===== src/rtl/fft_ram_rd_arb_if.sv =====
// Request, RAM read-port and output-stream signals of the FFT RAM read arbiter.
// master = requester/RAM side (testbench or system), slave = fft_ram_rd_arb.
interface fft_ram_rd_arb_if #(
    parameter int ADDR_W = 8,
    parameter int DATA_W = 32
);
    logic              req0;
    logic              req1;
    logic [ADDR_W-1:0] start0;
    logic [ADDR_W-1:0] start1;
    logic [ADDR_W-1:0] len0;
    logic [ADDR_W-1:0] len1;
    logic              ack0;
    logic              ack1;
    logic [ADDR_W-1:0] ram_rd_addr;
    logic [DATA_W-1:0] ram_rd_data;
    logic [DATA_W-1:0] out_data;
    logic              out_vld;
    logic              out_id;
    logic              out_last;
    logic              busy;

    modport master (
        output req0, req1, start0, start1, len0, len1, ram_rd_data,
        input  ack0, ack1, ram_rd_addr, out_data, out_vld, out_id, out_last, busy
    );

    modport slave (
        input  req0, req1, start0, start1, len0, len1, ram_rd_data,
        output ack0, ack1, ram_rd_addr, out_data, out_vld, out_id, out_last, busy
    );
endinterface


===== src/rtl/fft_ram_rd_arb.sv =====
// Round-robin burst read arbiter for the FFT RAM read port (two requesters).
// Optional macro FFT_RD_BITREV_EN: requester 0 addresses are bit-reversed.
module fft_ram_rd_arb #(
    parameter int ADDR_W = 8,
    parameter int DATA_W = 32
) (
    input  logic              rd_clk,
    input  logic              rd_rst,
    fft_ram_rd_arb_if.slave   bus
);
    typedef enum logic {IDLE, BURST} state_t;

    state_t            state;
    state_t            state_nxt;
    logic              armed;
    logic              rr_last;
    logic              grant;
    logic              grant_id;
    logic [ADDR_W-1:0] grant_start;
    logic [ADDR_W-1:0] grant_len;
    logic              cnt_done;
    logic              advance;
    logic              id_nxt;
    logic [ADDR_W-1:0] lin_nxt;
    logic [ADDR_W-1:0] addr_nxt;

    logic [ADDR_W-1:0] lin_p0;
    logic [ADDR_W-1:0] cnt_p0;
    logic [ADDR_W-1:0] addr_p0;
    logic              id_p0;
    logic              ack0_p0;
    logic              ack1_p0;

    logic              vld_p1;
    logic              last_p1;
    logic              id_p1;
    logic [DATA_W-1:0] data_p1;

`ifdef FFT_RD_BITREV_EN
    function automatic logic [ADDR_W-1:0] bit_reverse(input logic [ADDR_W-1:0] lin);
        logic [ADDR_W-1:0] rev;
        for (int i = 0; i < ADDR_W; i++) begin
            rev[i] = lin[ADDR_W-1-i];
        end
        return rev;
    endfunction
`endif

    assign cnt_done = (cnt_p0 == '0);

    // armed keeps the first edge after reset release from granting
    always_comb begin
        state_nxt = state;
        grant     = 1'b0;
        grant_id  = 1'b0;
        case (state)
            IDLE: begin
                if (armed && (bus.req0 || bus.req1)) begin
                    grant     = 1'b1;
                    grant_id  = (bus.req0 && bus.req1) ? ~rr_last : bus.req1;
                    state_nxt = BURST;
                end
            end
            BURST: begin
                if (cnt_done) begin
                    state_nxt = IDLE;
                end
            end
            default: state_nxt = IDLE;
        endcase
    end

    assign grant_start = grant_id ? bus.start1 : bus.start0;
    assign grant_len   = grant_id ? bus.len1   : bus.len0;
    assign advance     = grant || ((state == BURST) && !cnt_done);
    assign id_nxt      = grant ? grant_id : id_p0;
    assign lin_nxt     = grant ? grant_start : lin_p0 + ADDR_W'(1);

`ifdef FFT_RD_BITREV_EN
    assign addr_nxt = id_nxt ? lin_nxt : bit_reverse(lin_nxt);
`else
    assign addr_nxt = lin_nxt;
`endif

    // p0: grant / address issue stage
    always_ff @(posedge rd_clk or posedge rd_rst) begin
        if (rd_rst) begin
            state   <= IDLE;
            armed   <= 1'b0;
            rr_last <= 1'b1;
            id_p0   <= 1'b0;
            cnt_p0  <= '0;
            addr_p0 <= '0;
            ack0_p0 <= 1'b0;
            ack1_p0 <= 1'b0;
            vld_p1  <= 1'b0;
            last_p1 <= 1'b0;
            id_p1   <= 1'b0;
        end else begin
            state   <= state_nxt;
            armed   <= 1'b1;
            ack0_p0 <= grant && !grant_id;
            ack1_p0 <= grant && grant_id;
            id_p0   <= id_nxt;
            if (grant) begin
                rr_last <= grant_id;
                cnt_p0  <= grant_len;
            end else if ((state == BURST) && !cnt_done) begin
                cnt_p0  <= cnt_p0 - ADDR_W'(1);
            end
            if (advance) begin
                addr_p0 <= addr_nxt;
            end
            // p1: data beat returning from RAM for the previous address
            vld_p1  <= (state == BURST);
            last_p1 <= (state == BURST) && cnt_done;
            id_p1   <= id_p0;
        end
    end

    // Linear counter is pure datapath; it is always reloaded at grant.
    always_ff @(posedge rd_clk) begin
        if (advance) begin
            lin_p0 <= lin_nxt;
        end
    end

    assign data_p1         = bus.ram_rd_data;
    assign bus.out_data    = data_p1;
    assign bus.out_vld     = vld_p1;
    assign bus.out_last    = last_p1;
    assign bus.out_id      = id_p1;
    assign bus.ram_rd_addr = addr_p0;
    assign bus.ack0        = ack0_p0;
    assign bus.ack1        = ack1_p0;
    assign bus.busy        = (state == BURST);
endmodule


===== src/flat_wrapper.sv =====
// flat-port wrapper written by rule: the top's interface ports become plain ports
module fft_ram_rd_arb_flat 
#(
    parameter int ADDR_W = 8,
    parameter int DATA_W = 32
)
  (rd_clk, rd_rst, bus_req0, bus_req1, bus_start0, bus_start1, bus_len0, bus_len1, bus_ram_rd_data, bus_ack0, bus_ack1, bus_ram_rd_addr, bus_out_data, bus_out_vld, bus_out_id, bus_out_last, bus_busy);
  fft_ram_rd_arb_if #(.ADDR_W(ADDR_W), .DATA_W(DATA_W)) bus_i ();
  input  logic rd_clk;
  input  logic rd_rst;
  input wire logic [$bits(bus_i.req0)-1:0] bus_req0;
  input wire logic [$bits(bus_i.req1)-1:0] bus_req1;
  input wire logic [$bits(bus_i.start0)-1:0] bus_start0;
  input wire logic [$bits(bus_i.start1)-1:0] bus_start1;
  input wire logic [$bits(bus_i.len0)-1:0] bus_len0;
  input wire logic [$bits(bus_i.len1)-1:0] bus_len1;
  input wire logic [$bits(bus_i.ram_rd_data)-1:0] bus_ram_rd_data;
  output wire logic [$bits(bus_i.ack0)-1:0] bus_ack0;
  output wire logic [$bits(bus_i.ack1)-1:0] bus_ack1;
  output wire logic [$bits(bus_i.ram_rd_addr)-1:0] bus_ram_rd_addr;
  output wire logic [$bits(bus_i.out_data)-1:0] bus_out_data;
  output wire logic [$bits(bus_i.out_vld)-1:0] bus_out_vld;
  output wire logic [$bits(bus_i.out_id)-1:0] bus_out_id;
  output wire logic [$bits(bus_i.out_last)-1:0] bus_out_last;
  output wire logic [$bits(bus_i.busy)-1:0] bus_busy;
  assign bus_i.req0 = bus_req0;
  assign bus_i.req1 = bus_req1;
  assign bus_i.start0 = bus_start0;
  assign bus_i.start1 = bus_start1;
  assign bus_i.len0 = bus_len0;
  assign bus_i.len1 = bus_len1;
  assign bus_i.ram_rd_data = bus_ram_rd_data;
  assign bus_ack0 = bus_i.ack0;
  assign bus_ack1 = bus_i.ack1;
  assign bus_ram_rd_addr = bus_i.ram_rd_addr;
  assign bus_out_data = bus_i.out_data;
  assign bus_out_vld = bus_i.out_vld;
  assign bus_out_id = bus_i.out_id;
  assign bus_out_last = bus_i.out_last;
  assign bus_busy = bus_i.busy;
  fft_ram_rd_arb #(.ADDR_W(ADDR_W), .DATA_W(DATA_W)) u_core (.rd_clk(rd_clk), .rd_rst(rd_rst), .bus(bus_i));
endmodule

===== config.mk =====
export PLATFORM = asap7
export DESIGN_NAME = fft_ram_rd_arb_flat
export DESIGN_NICKNAME = d
export VERILOG_FILES = /design/src/rtl/fft_ram_rd_arb_if.sv /design/src/rtl/fft_ram_rd_arb.sv /design/src/flat_wrapper.sv
export SDC_FILE = /design/constraint.sdc
export NUM_CORES = 1
export LEC_CHECK = 0
export BUFFER_PORTS_ARGS = -buffer_cell BUFx4_ASAP7_75t_R
export CAP_MARGIN = 0
export CORE_AREA = 1 1 8.9 9.1
export CORNER = TC
export CTS_CLUSTER_DIAMETER = 25
export DETAILED_ROUTE_END_ITERATION = 8
export DIE_AREA = 0 0 9.9 10.1
export GPL_ROUTABILITY_DRIVEN = 0
export GPL_TIMING_DRIVEN = 0
export HOLD_SLACK_MARGIN = 5.0
export PLACE_DENSITY = 0.8
export SYNTH_ARGS = -nofsm -noshare
export SYNTH_HDL_FRONTEND = slang
export SYNTH_SLANG_ARGS = --single-unit
export TNS_END_PERCENT = 50

===== constraint.sdc =====
# times in ps, capacitances in fF
create_clock -name rd_clk -period 338 [get_ports rd_clk]
set_clock_uncertainty 5 [all_clocks]
set_input_delay 50.7 -clock rd_clk [delete_from_list [all_inputs] [get_ports rd_clk]]
set_output_delay 50.7 -clock rd_clk [all_outputs]
set_load 2 [all_outputs]

# Word-level counts from Yosys, hierarchy flattened
# Cells that the tools add are included.
# totals
reg_bits,33
in_bits,68
output_inout_bits,46
elab_cells,40
# op_classes
n_addsub,2
mux,12
bitwise_logic,2
n_reduce_logical,12
# ops
operator,n
8-bit two-way mux,5
8-bit by 1-bit adder with 8-bit output (second input constant),1
8-bit zero test,1
8-bit by 1-bit subtractor with 8-bit output (second input constant),1
1-bit logical AND,6
1-bit two-way mux,6
1-bit zero test,2
1-bit logical OR,2
1-bit inverter,2
1-bit case mux with 2 select lines,1
2-bit nonzero test,1

# Depth between registers and ports, before layout
# Gate-level depths: netlist of the first run.
# logic_depth
depth_word,6
depth_mapped,7
depth_no_buf,6

# Worst setup path before layout of the first run
# OpenSTA, ideal clock, no wires.
# synth_path
path_type,flip-flop to flip-flop
startpoint,register u_core.cnt_p0[0]
endpoint,"register u_core.addr_p0[2], in the netlist u_core.bus.ram_rd_addr[2]"
setup_ps,28.6
arrival_time_ps,260.9
required_ps,304.4
path_slack_ps,43.5
path_stages_with_launch,8
n_path_buf,2
synth_period_minus_slack_ps,294.5
cell_sequence,DFFASRHQNx1 > AND4x2 > AND5x1 > OA21x2 > BUFx6f > BUFx12f > AOI211x1 > AOI21x1
# synth_via
elab_chain_cells,4
# synth_lines
element,line_no,source
from (decl),fft_ram_rd_arb.sv:28,logic [ADDR_W-1:0] cnt_p0;
from (signal assigned),fft_ram_rd_arb.sv:107,cnt_p0 <= grant_len;
from (signal assigned),fft_ram_rd_arb.sv:109,cnt_p0 <= cnt_p0 - ADDR_W'(1);
8-bit zero test,fft_ram_rd_arb.sv:49,assign cnt_done = (cnt_p0 == '0);
1-bit zero test,fft_ram_rd_arb.sv:75,assign advance = grant || ((state == BURST) && !cnt_done);
1-bit logical AND,fft_ram_rd_arb.sv:75,
1-bit logical OR,fft_ram_rd_arb.sv:75,
to (signal assigned),fft_ram_rd_arb.sv:112,addr_p0 <= addr_nxt;
to (decl),fft_ram_rd_arb.sv:29,logic [ADDR_W-1:0] addr_p0;
# No other way between the ends.
# A chain may end at the register's enable or synchronous reset.

# Final worst setup path of the first run
# Ends and elaborated chain as after synthesis.

==> flow_metrics.tcl, run 1 <==
set metrics [dict create \
    worstPathRequired_ps 366 \
    maxCapViolCount 0 \
    powerDensity_nw_per_um2 4660 \
    p_comb_share_pct 21.2 \
    synth-seq-cells 33 \
    fin_crit_sh_pct 92.8 \
    synth_cell_types 36 \
    cts-resized-gates 0 \
    synth_cells 215 \
    cts-buffers-inserted 5 \
    crit_path_end_kind "flop" \
    hold_violations 0 \
    worst_pin_slew_ps 216 \
    grt_pass1_vias 2397 \
    overflow 0 \
    power.clock.fraction_pct 34.1 \
    synth_area_leaders "DFFASRHQNx1, BUFx2, DFFHQNx1" \
    syn2layout_area_growth_pct 41.1 \
    fin_setup_tns_ps 0 \
    worst_slack_ps 24.3 \
    vias_per_cell 6.19 \
    routed_wl_um 654 \
    yosys.area.top_type "DFFASRHQNx1" \
    die_area_um2 100 \
    grtUsageTotal_pct 8.18 \
    crit_arrival_ps 341 \
    initial_utilization_pct 46.4 \
    p_switching_uw 52.5 \
    setup_viol 0 \
    clock-sinks 33 \
    row_count 29 \
    timing.rr.start "u_core.cnt_p0[0]" \
    final_common_cell "BUFx4" \
    num_vias 2395 \
    post_cts.repair.setup_buffers 0 \
    drc 0 \
    synth_top_area_share_pct 33.3 \
    most-common-layout-cells "BUFx4, BUFx2, INVx1" \
    dr.pass1.iters 3 \
    rsz0062_at_grt "no" \
    regToRegSetupSlack_ps 24 \
    worstSkewPairLatency_ps 52 \
    p_seq_share_pct 44.7 \
    fmax_mhz 3190 \
    routedWlPerCell_um 1.69 \
    seq_area_frac_synth_pct 41.5 \
    n_fill_cell 353 \
    placed_cells 379 \
    vdd_ir_drop_max_uv 1610 \
    grt_pass1_wl_um 1040 \
    maxSlewHeadroom_pct 32.4 \
    p_total_uw 187 \
    port_buffers 81 \
    grt_max_degree 26 \
    die_x_um 9.90 \
    post-route-min-period_ps 314 \
    leakage_uw 0.0382 \
    cts-htree-levels 2 \
    clock_path_buffers 2 \
    outcome "finished, final reports clean" \
    drtIter0Drc 30 \
    core_um2 61.3 \
    ant_nets 0 \
    swShare_pct 28.1 \
    dp_slack_ps 27.6 \
    final_nets 396 \
    cts_hold_buf 0 \
    startpoint_type "flop" \
    worstSetupPathType "reg2reg" \
    pin_count 114 \
    async_reset_ff_share_pct 75.8 \
    synth_ff_type "DFFASRHQNx1" \
    drive_gt1_share_pct 48.6 \
    syn-cell-area_um2 28.4 \
    instances_no_fill 387 \
    min_from "bus_len1[4]" \
    cts_tree "built" \
    drv_slew 0 \
    reg2reg_depth 7 \
    post-dp-hpwl_um 531 \
    min_path_cells 3 \
    crit_path_start "u_core.cnt_p0[0]" \
    ys.warnings.count 1 \
    crit_path_max_fanout 10 \
    cts.clk_slew.worst_paths_ps 32 \
    hold_class "in2reg" \
    post_synth.cell_area_avg_um2 0.132 \
    antenna_cells 0 \
    intPower_uw 134 \
    die_h_um 10.1 \
    cts-root-buf "BUFx2" \
]
## layout make-up
class	instances	area, um2	area share (%)
multi-input combinational	110	11.9	29.7
inverter	29	1.28	3.20
clock buffer	8	0.627	1.56
timing repair buffer	81	8.27	20.6
sequential	33	11.8	29.4
buffer	42	3.40	8.47
tap	58	1.69	4.22
tie	26	1.14	2.83
## worst max-delay path, cell delays in order (launching register included)
cell,delay (ps)
DFFASRHQNx1,80
AND4x2,53
AND5x1,44
OA21x2,27
BUFx6f,24
BUFx12f,22
AOI211x1,17
AOI21x1,19
## routing by layer
metal  vias to the layer above  global-route usage (%)  wire (um)
M1                         917                       -          -
M2                        1192                    16.9        224
M3                         213                    14.8        277
M4                          71                    4.22         84
M5                           2                    4.79         67
M6                           0                       0          1
M7                           -                       0          0
## logic make-up (layout without fill, tap and decap cells)
family,count (synthesis),count (layout),synth area share (%)
AND/OR/NAND/NOR,31,31,10.4
flip-flops,33,33,41.5
XOR/XNOR,3,3,1.69
other,1,26,0.154
AO/OA/AOI/OAI,76,76,29.8
buffers and inverters,71,160,16.5
## cells in the mapped netlist (2+ instances only)
cell type,n
BUFx3,5
INVx1,28
DFFHQNx1,8
OA21x2,12
OAI21x1,3
DFFASRHQNx1,25
AO21x1,25
AOI221x1,2
OR3x1,6
OA211x2,5
BUFx2,35
AO32x1,7
OR5x1,2
XNOR2x2,2
AO22x1,4
AO221x1,2
AND3x1,7
NAND2x1,4
AOI211x1,2
AND2x2,4
AOI21x1,11
AND4x1,2
## flip-flops by register name, indices dropped and copies added, names as in the netlist
| register | cells |
|---|---|
| u_core.bus.ram_rd_addr | 8 |
| u_core.cnt_p0 | 8 |
| u_core.lin_p0 | 8 |
| u_core.armed | 1 |
| u_core.bus.ack0 | 1 |
| u_core.bus.ack1 | 1 |
| u_core.bus.busy | 1 |
| u_core.bus.out_id | 1 |
| u_core.bus.out_last | 1 |
| u_core.bus.out_vld | 1 |
| u_core.id_p0 | 1 |
| u_core.rr_last | 1 |
## worst paths after layout
check                                       endpoint
setup / recovery           u_core.bus.ram_rd_addr[2]
hold / removal                      u_core.cnt_p0[4]
setup reg to reg           u_core.bus.ram_rd_addr[2]
hold reg to reg                    u_core.bus.out_id
max in group asynchronous             u_core.rr_last
min in group asynchronous  u_core.bus.ram_rd_addr[2]
## through the flow
| step | hold WS, ps | area, um2 | util, % |
|---|---|---|---|
| 2_1_floorplan | 43.7 | 29.5 | - |
| 3_3_place_gp | 45.1 | 39.5 | 64.4 |
| 3_5_place_dp | 45.3 | 39.5 | 64.4 |
| 4_1_cts | 17.8 | 40.1 | 65.4 |
| 5_1_grt | 14.7 | 40.1 | 65.4 |
| 6_report | 18.4 | 40.1 | 65.4 |
## power groups by stage
stage                     clock [uW]  sequential, uW  combinational (uW)
after floorplan                    0            86.6                16.9
after global placement             0            86.6                39.6
after detailed placement           0            86.6                39.8
after CTS                       64.5            83.5                39.8
after global routing            67.3            83.5                41.4
final                           63.8            83.5                39.6
(Power assumes the default switching activity.)
==> run 2: changes to the inputs <==
--- a/config.mk
+++ b/config.mk
@@ -5,17 +5,18 @@
 export SDC_FILE = /design/constraint.sdc
 export NUM_CORES = 1
 export LEC_CHECK = 0
+export ABC_AREA = 1
 export BUFFER_PORTS_ARGS = -buffer_cell BUFx4_ASAP7_75t_R
 export CAP_MARGIN = 0
-export CORE_AREA = 1 1 8.9 9.1
+export CORE_AREA = 1 1 9.4 9.6
 export CORNER = TC
 export CTS_CLUSTER_DIAMETER = 25
 export DETAILED_ROUTE_END_ITERATION = 8
-export DIE_AREA = 0 0 9.9 10.1
+export DIE_AREA = 0 0 10.4 10.6
 export GPL_ROUTABILITY_DRIVEN = 0
 export GPL_TIMING_DRIVEN = 0
 export HOLD_SLACK_MARGIN = 5.0
-export PLACE_DENSITY = 0.8
+export PLACE_DENSITY = 0.81
 export SYNTH_ARGS = -nofsm -noshare
 export SYNTH_HDL_FRONTEND = slang
 export SYNTH_SLANG_ARGS = --single-unit
==> flow_metrics.tcl, run 2 <==
set metrics [dict create \
    outcome "finished, final reports clean" \
    num_vias 2623 \
    seq_area_um2 11.8 \
    fmax_mhz 3250 \
    seq_area_frac_synth_pct 34.6 \
    ant_nets 0 \
    n_fill_cell 406 \
    powerDensity_nw_per_um2 14800 \
    row_count 31 \
    post_synth.cell_area_avg_um2 0.121 \
    synth_top_area_share_pct 27.8 \
    worst_path_largest_cell_delay_ps 79 \
    startpoint_type "flop" \
    pin_count 114 \
    wl_m4_um 79 \
    ys.warnings.count 1 \
    maxSlewHeadroom_pct 30.2 \
    vdd_ir_drop_max_uv 4010 \
    multi_input_area_um2 17.0 \
    instances_no_fill 458 \
    regToRegSetupSlack_ps 30 \
    clock-sinks 33 \
    die_area_um2 110 \
    synth_cell_types 25 \
    overflow 0 \
    crit_family "simple AND/OR/NAND/NOR gates" \
    most-common-layout-cells "BUFx4, INVx1, BUFx2" \
    worst_pin_slew_ps 223 \
    fin_crit_sh_pct 91.1 \
    drc 0 \
    drtIter0Drc 36 \
    cts-buffers-inserted 5 \
    synth_area_leaders "DFFASRHQNx1, OAI21x1, NAND2x1" \
    setup_viol 0 \
    routed_wl_um 709 \
    post-route-min-period_ps 308 \
    cts-root-buf "BUFx2" \
    synth_ff_type "DFFASRHQNx1" \
    placed_cells 450 \
    worstSkewPairLatency_ps 52 \
    drive_gt1_share_pct 39.9 \
    drt-m2-wl_um 246 \
    cts.clk_slew.worst_paths_ps 29 \
    synth_common_cells "INVx1, NAND2x1, BUFx2, OAI21x1, NOR2x1" \
    syn2layout_area_growth_pct 34.7 \
    routedWlPerCell_um 1.55 \
    synth_most_common_cell "INVx1" \
    path_cells "NAND2x2 > NOR2x1 > NAND2x1 > INVx2 > AOI21x1 > BUFx12f > OAI21x1 > NAND2x2" \
    leakage_uw 0.0363 \
    worstSetupPathType "reg2reg" \
    cp_slowest_cell "DFFASRHQNx1" \
    rsz0062_at_grt "no" \
    cts_hold_buf 0 \
    syn-cell-area_um2 34.1 \
    clock_path_buffers 2 \
    yosys.area.top_type "DFFASRHQNx1" \
    grt_pass1_vias 2684 \
    final_common_cell "BUFx4" \
    synth_cells 282 \
    synth-seq-cells 33 \
    core_um2 70.1 \
    timing.critical_path.mode_cell "NAND2x2" \
    drv_slew 0 \
    vias_per_cell 5.73 \
    grt_max_degree 26 \
    final_nets 463 \
    async_reset_ff_share_pct 75.8 \
    dr.pass1.iters 4 \
    die_x_um 10.4 \
    crit_path_max_fanout 10 \
    maxCapViolCount 0 \
    worstPathBufferInverterCount 2 \
    initial_utilization_pct 48.7 \
    worstPathRequired_ps 369 \
    grt_pass1_wl_um 1150 \
    grtUsageTotal_pct 8.07 \
    cts_tree "built" \
    hold_violations 0 \
    fin_setup_tns_ps 0 \
    cts-resized-gates 0 \
    antenna_cells 0 \
    crit_arrival_ps 339 \
    post-dp-hpwl_um 582 \
    post_cts.repair.setup_buffers 0 \
    port_buffers 81 \
    cts-htree-levels 2 \
    die_h_um 10.6 \
    dr_wl_m3_um 327 \
    hold_class "in2reg" \
    crit_path_end_kind "flop" \
]
==> run 2: cell count changes after synthesis, moves of 5 or more <==
cell / change
NAND2x1: +33
OAI21x1: +28
NOR2x1: +27
AO21x1: -15
INVx1: +15
AOI21x1: +8
AO32x1: -7
AND3x1: -5
NAND2x2: +5
OA211x2: -5
OR3x1: -5
==> run 2: cell families (layout without fill, tap and decap cells) <==
kind of cell	count (synthesis)	after routing	share of synthesized area, %
xor gates and xnor gates	2	2	0.940
DFF	33	33	34.6
and+or+nand+nor	90	90	26.1
AOI/OAI and AO/OA	70	70	22.8
buffers and inverters	86	175	15.4
other	1	26	0.128
==> run 2: stage by stage <==
stage	setup WS, ps	utilization, %	total power [uW]	hold WS [ps]	cell area (um2)
after detailed placement	33.2	64.6	616	45.3	45.3
after global routing	22.5	65.6	707	11.1	46.0
after global placement	35.3	64.6	611	44.9	45.3
final	30.1	65.6	679	15.9	46.0
after floorplan	54.3	-	533	43.3	35.2
after CTS	31.4	65.6	683	14.1	46.0
==> run 2: layout make-up <==
class | count | share of cell area (%)
Timing Repair Buffer | 81 | 18.0
Inverter | 46 | 4.47
Tie cell | 26 | 2.47
Multi-Input combinational cell | 162 | 37.0
Clock buffer | 8 | 1.49
Sequential cell | 33 | 25.7
Buffer | 40 | 6.98
Tap cell | 62 | 3.93
==> run 2: final timing paths <==
path	depth (start not counted)	startpoint	to
setup / recovery	8	u_core.cnt_p0[0]	u_core.cnt_p0[5]
hold / removal	3	bus_len0[7]	u_core.cnt_p0[7]
setup reg to reg	8	u_core.cnt_p0[0]	u_core.cnt_p0[5]
hold reg to reg	1	u_core.id_p0	u_core.bus.out_id
max in group asynchronous	2	rd_rst	u_core.rr_last
min in group asynchronous	2	rd_rst	u_core.bus.ack0
==> run 2: worst register-to-register path: cells and delay by family (launching register included) <==
family,cells,stage delay [ps]
flops,1,79
simple gates,4,98
buf+inv,2,51
compound gates,2,60
==> run 2: report_power, final <==
| group | switching (uW) | internal, uW | leakage, uW |
|---|---|---|---|
| clock | 37.6 | 30.6 | 0.000716 |
| sequential | 40.3 | 192 | 0.00613 |
| combinational | 211 | 168 | 0.0294 |
| total | 289 | 390 | 0.0363 |
==> run 2: metal layers <==
metal  up-vias  share of wire, %  global-route usage [%]
M7           -                 0                       0
M6           0                 0                       0
M5           0               7.6                    4.12
M4          67                11                    3.96
M3         171                46                    15.6
M2        1346                35                    16.0
M1        1039                 -                       -
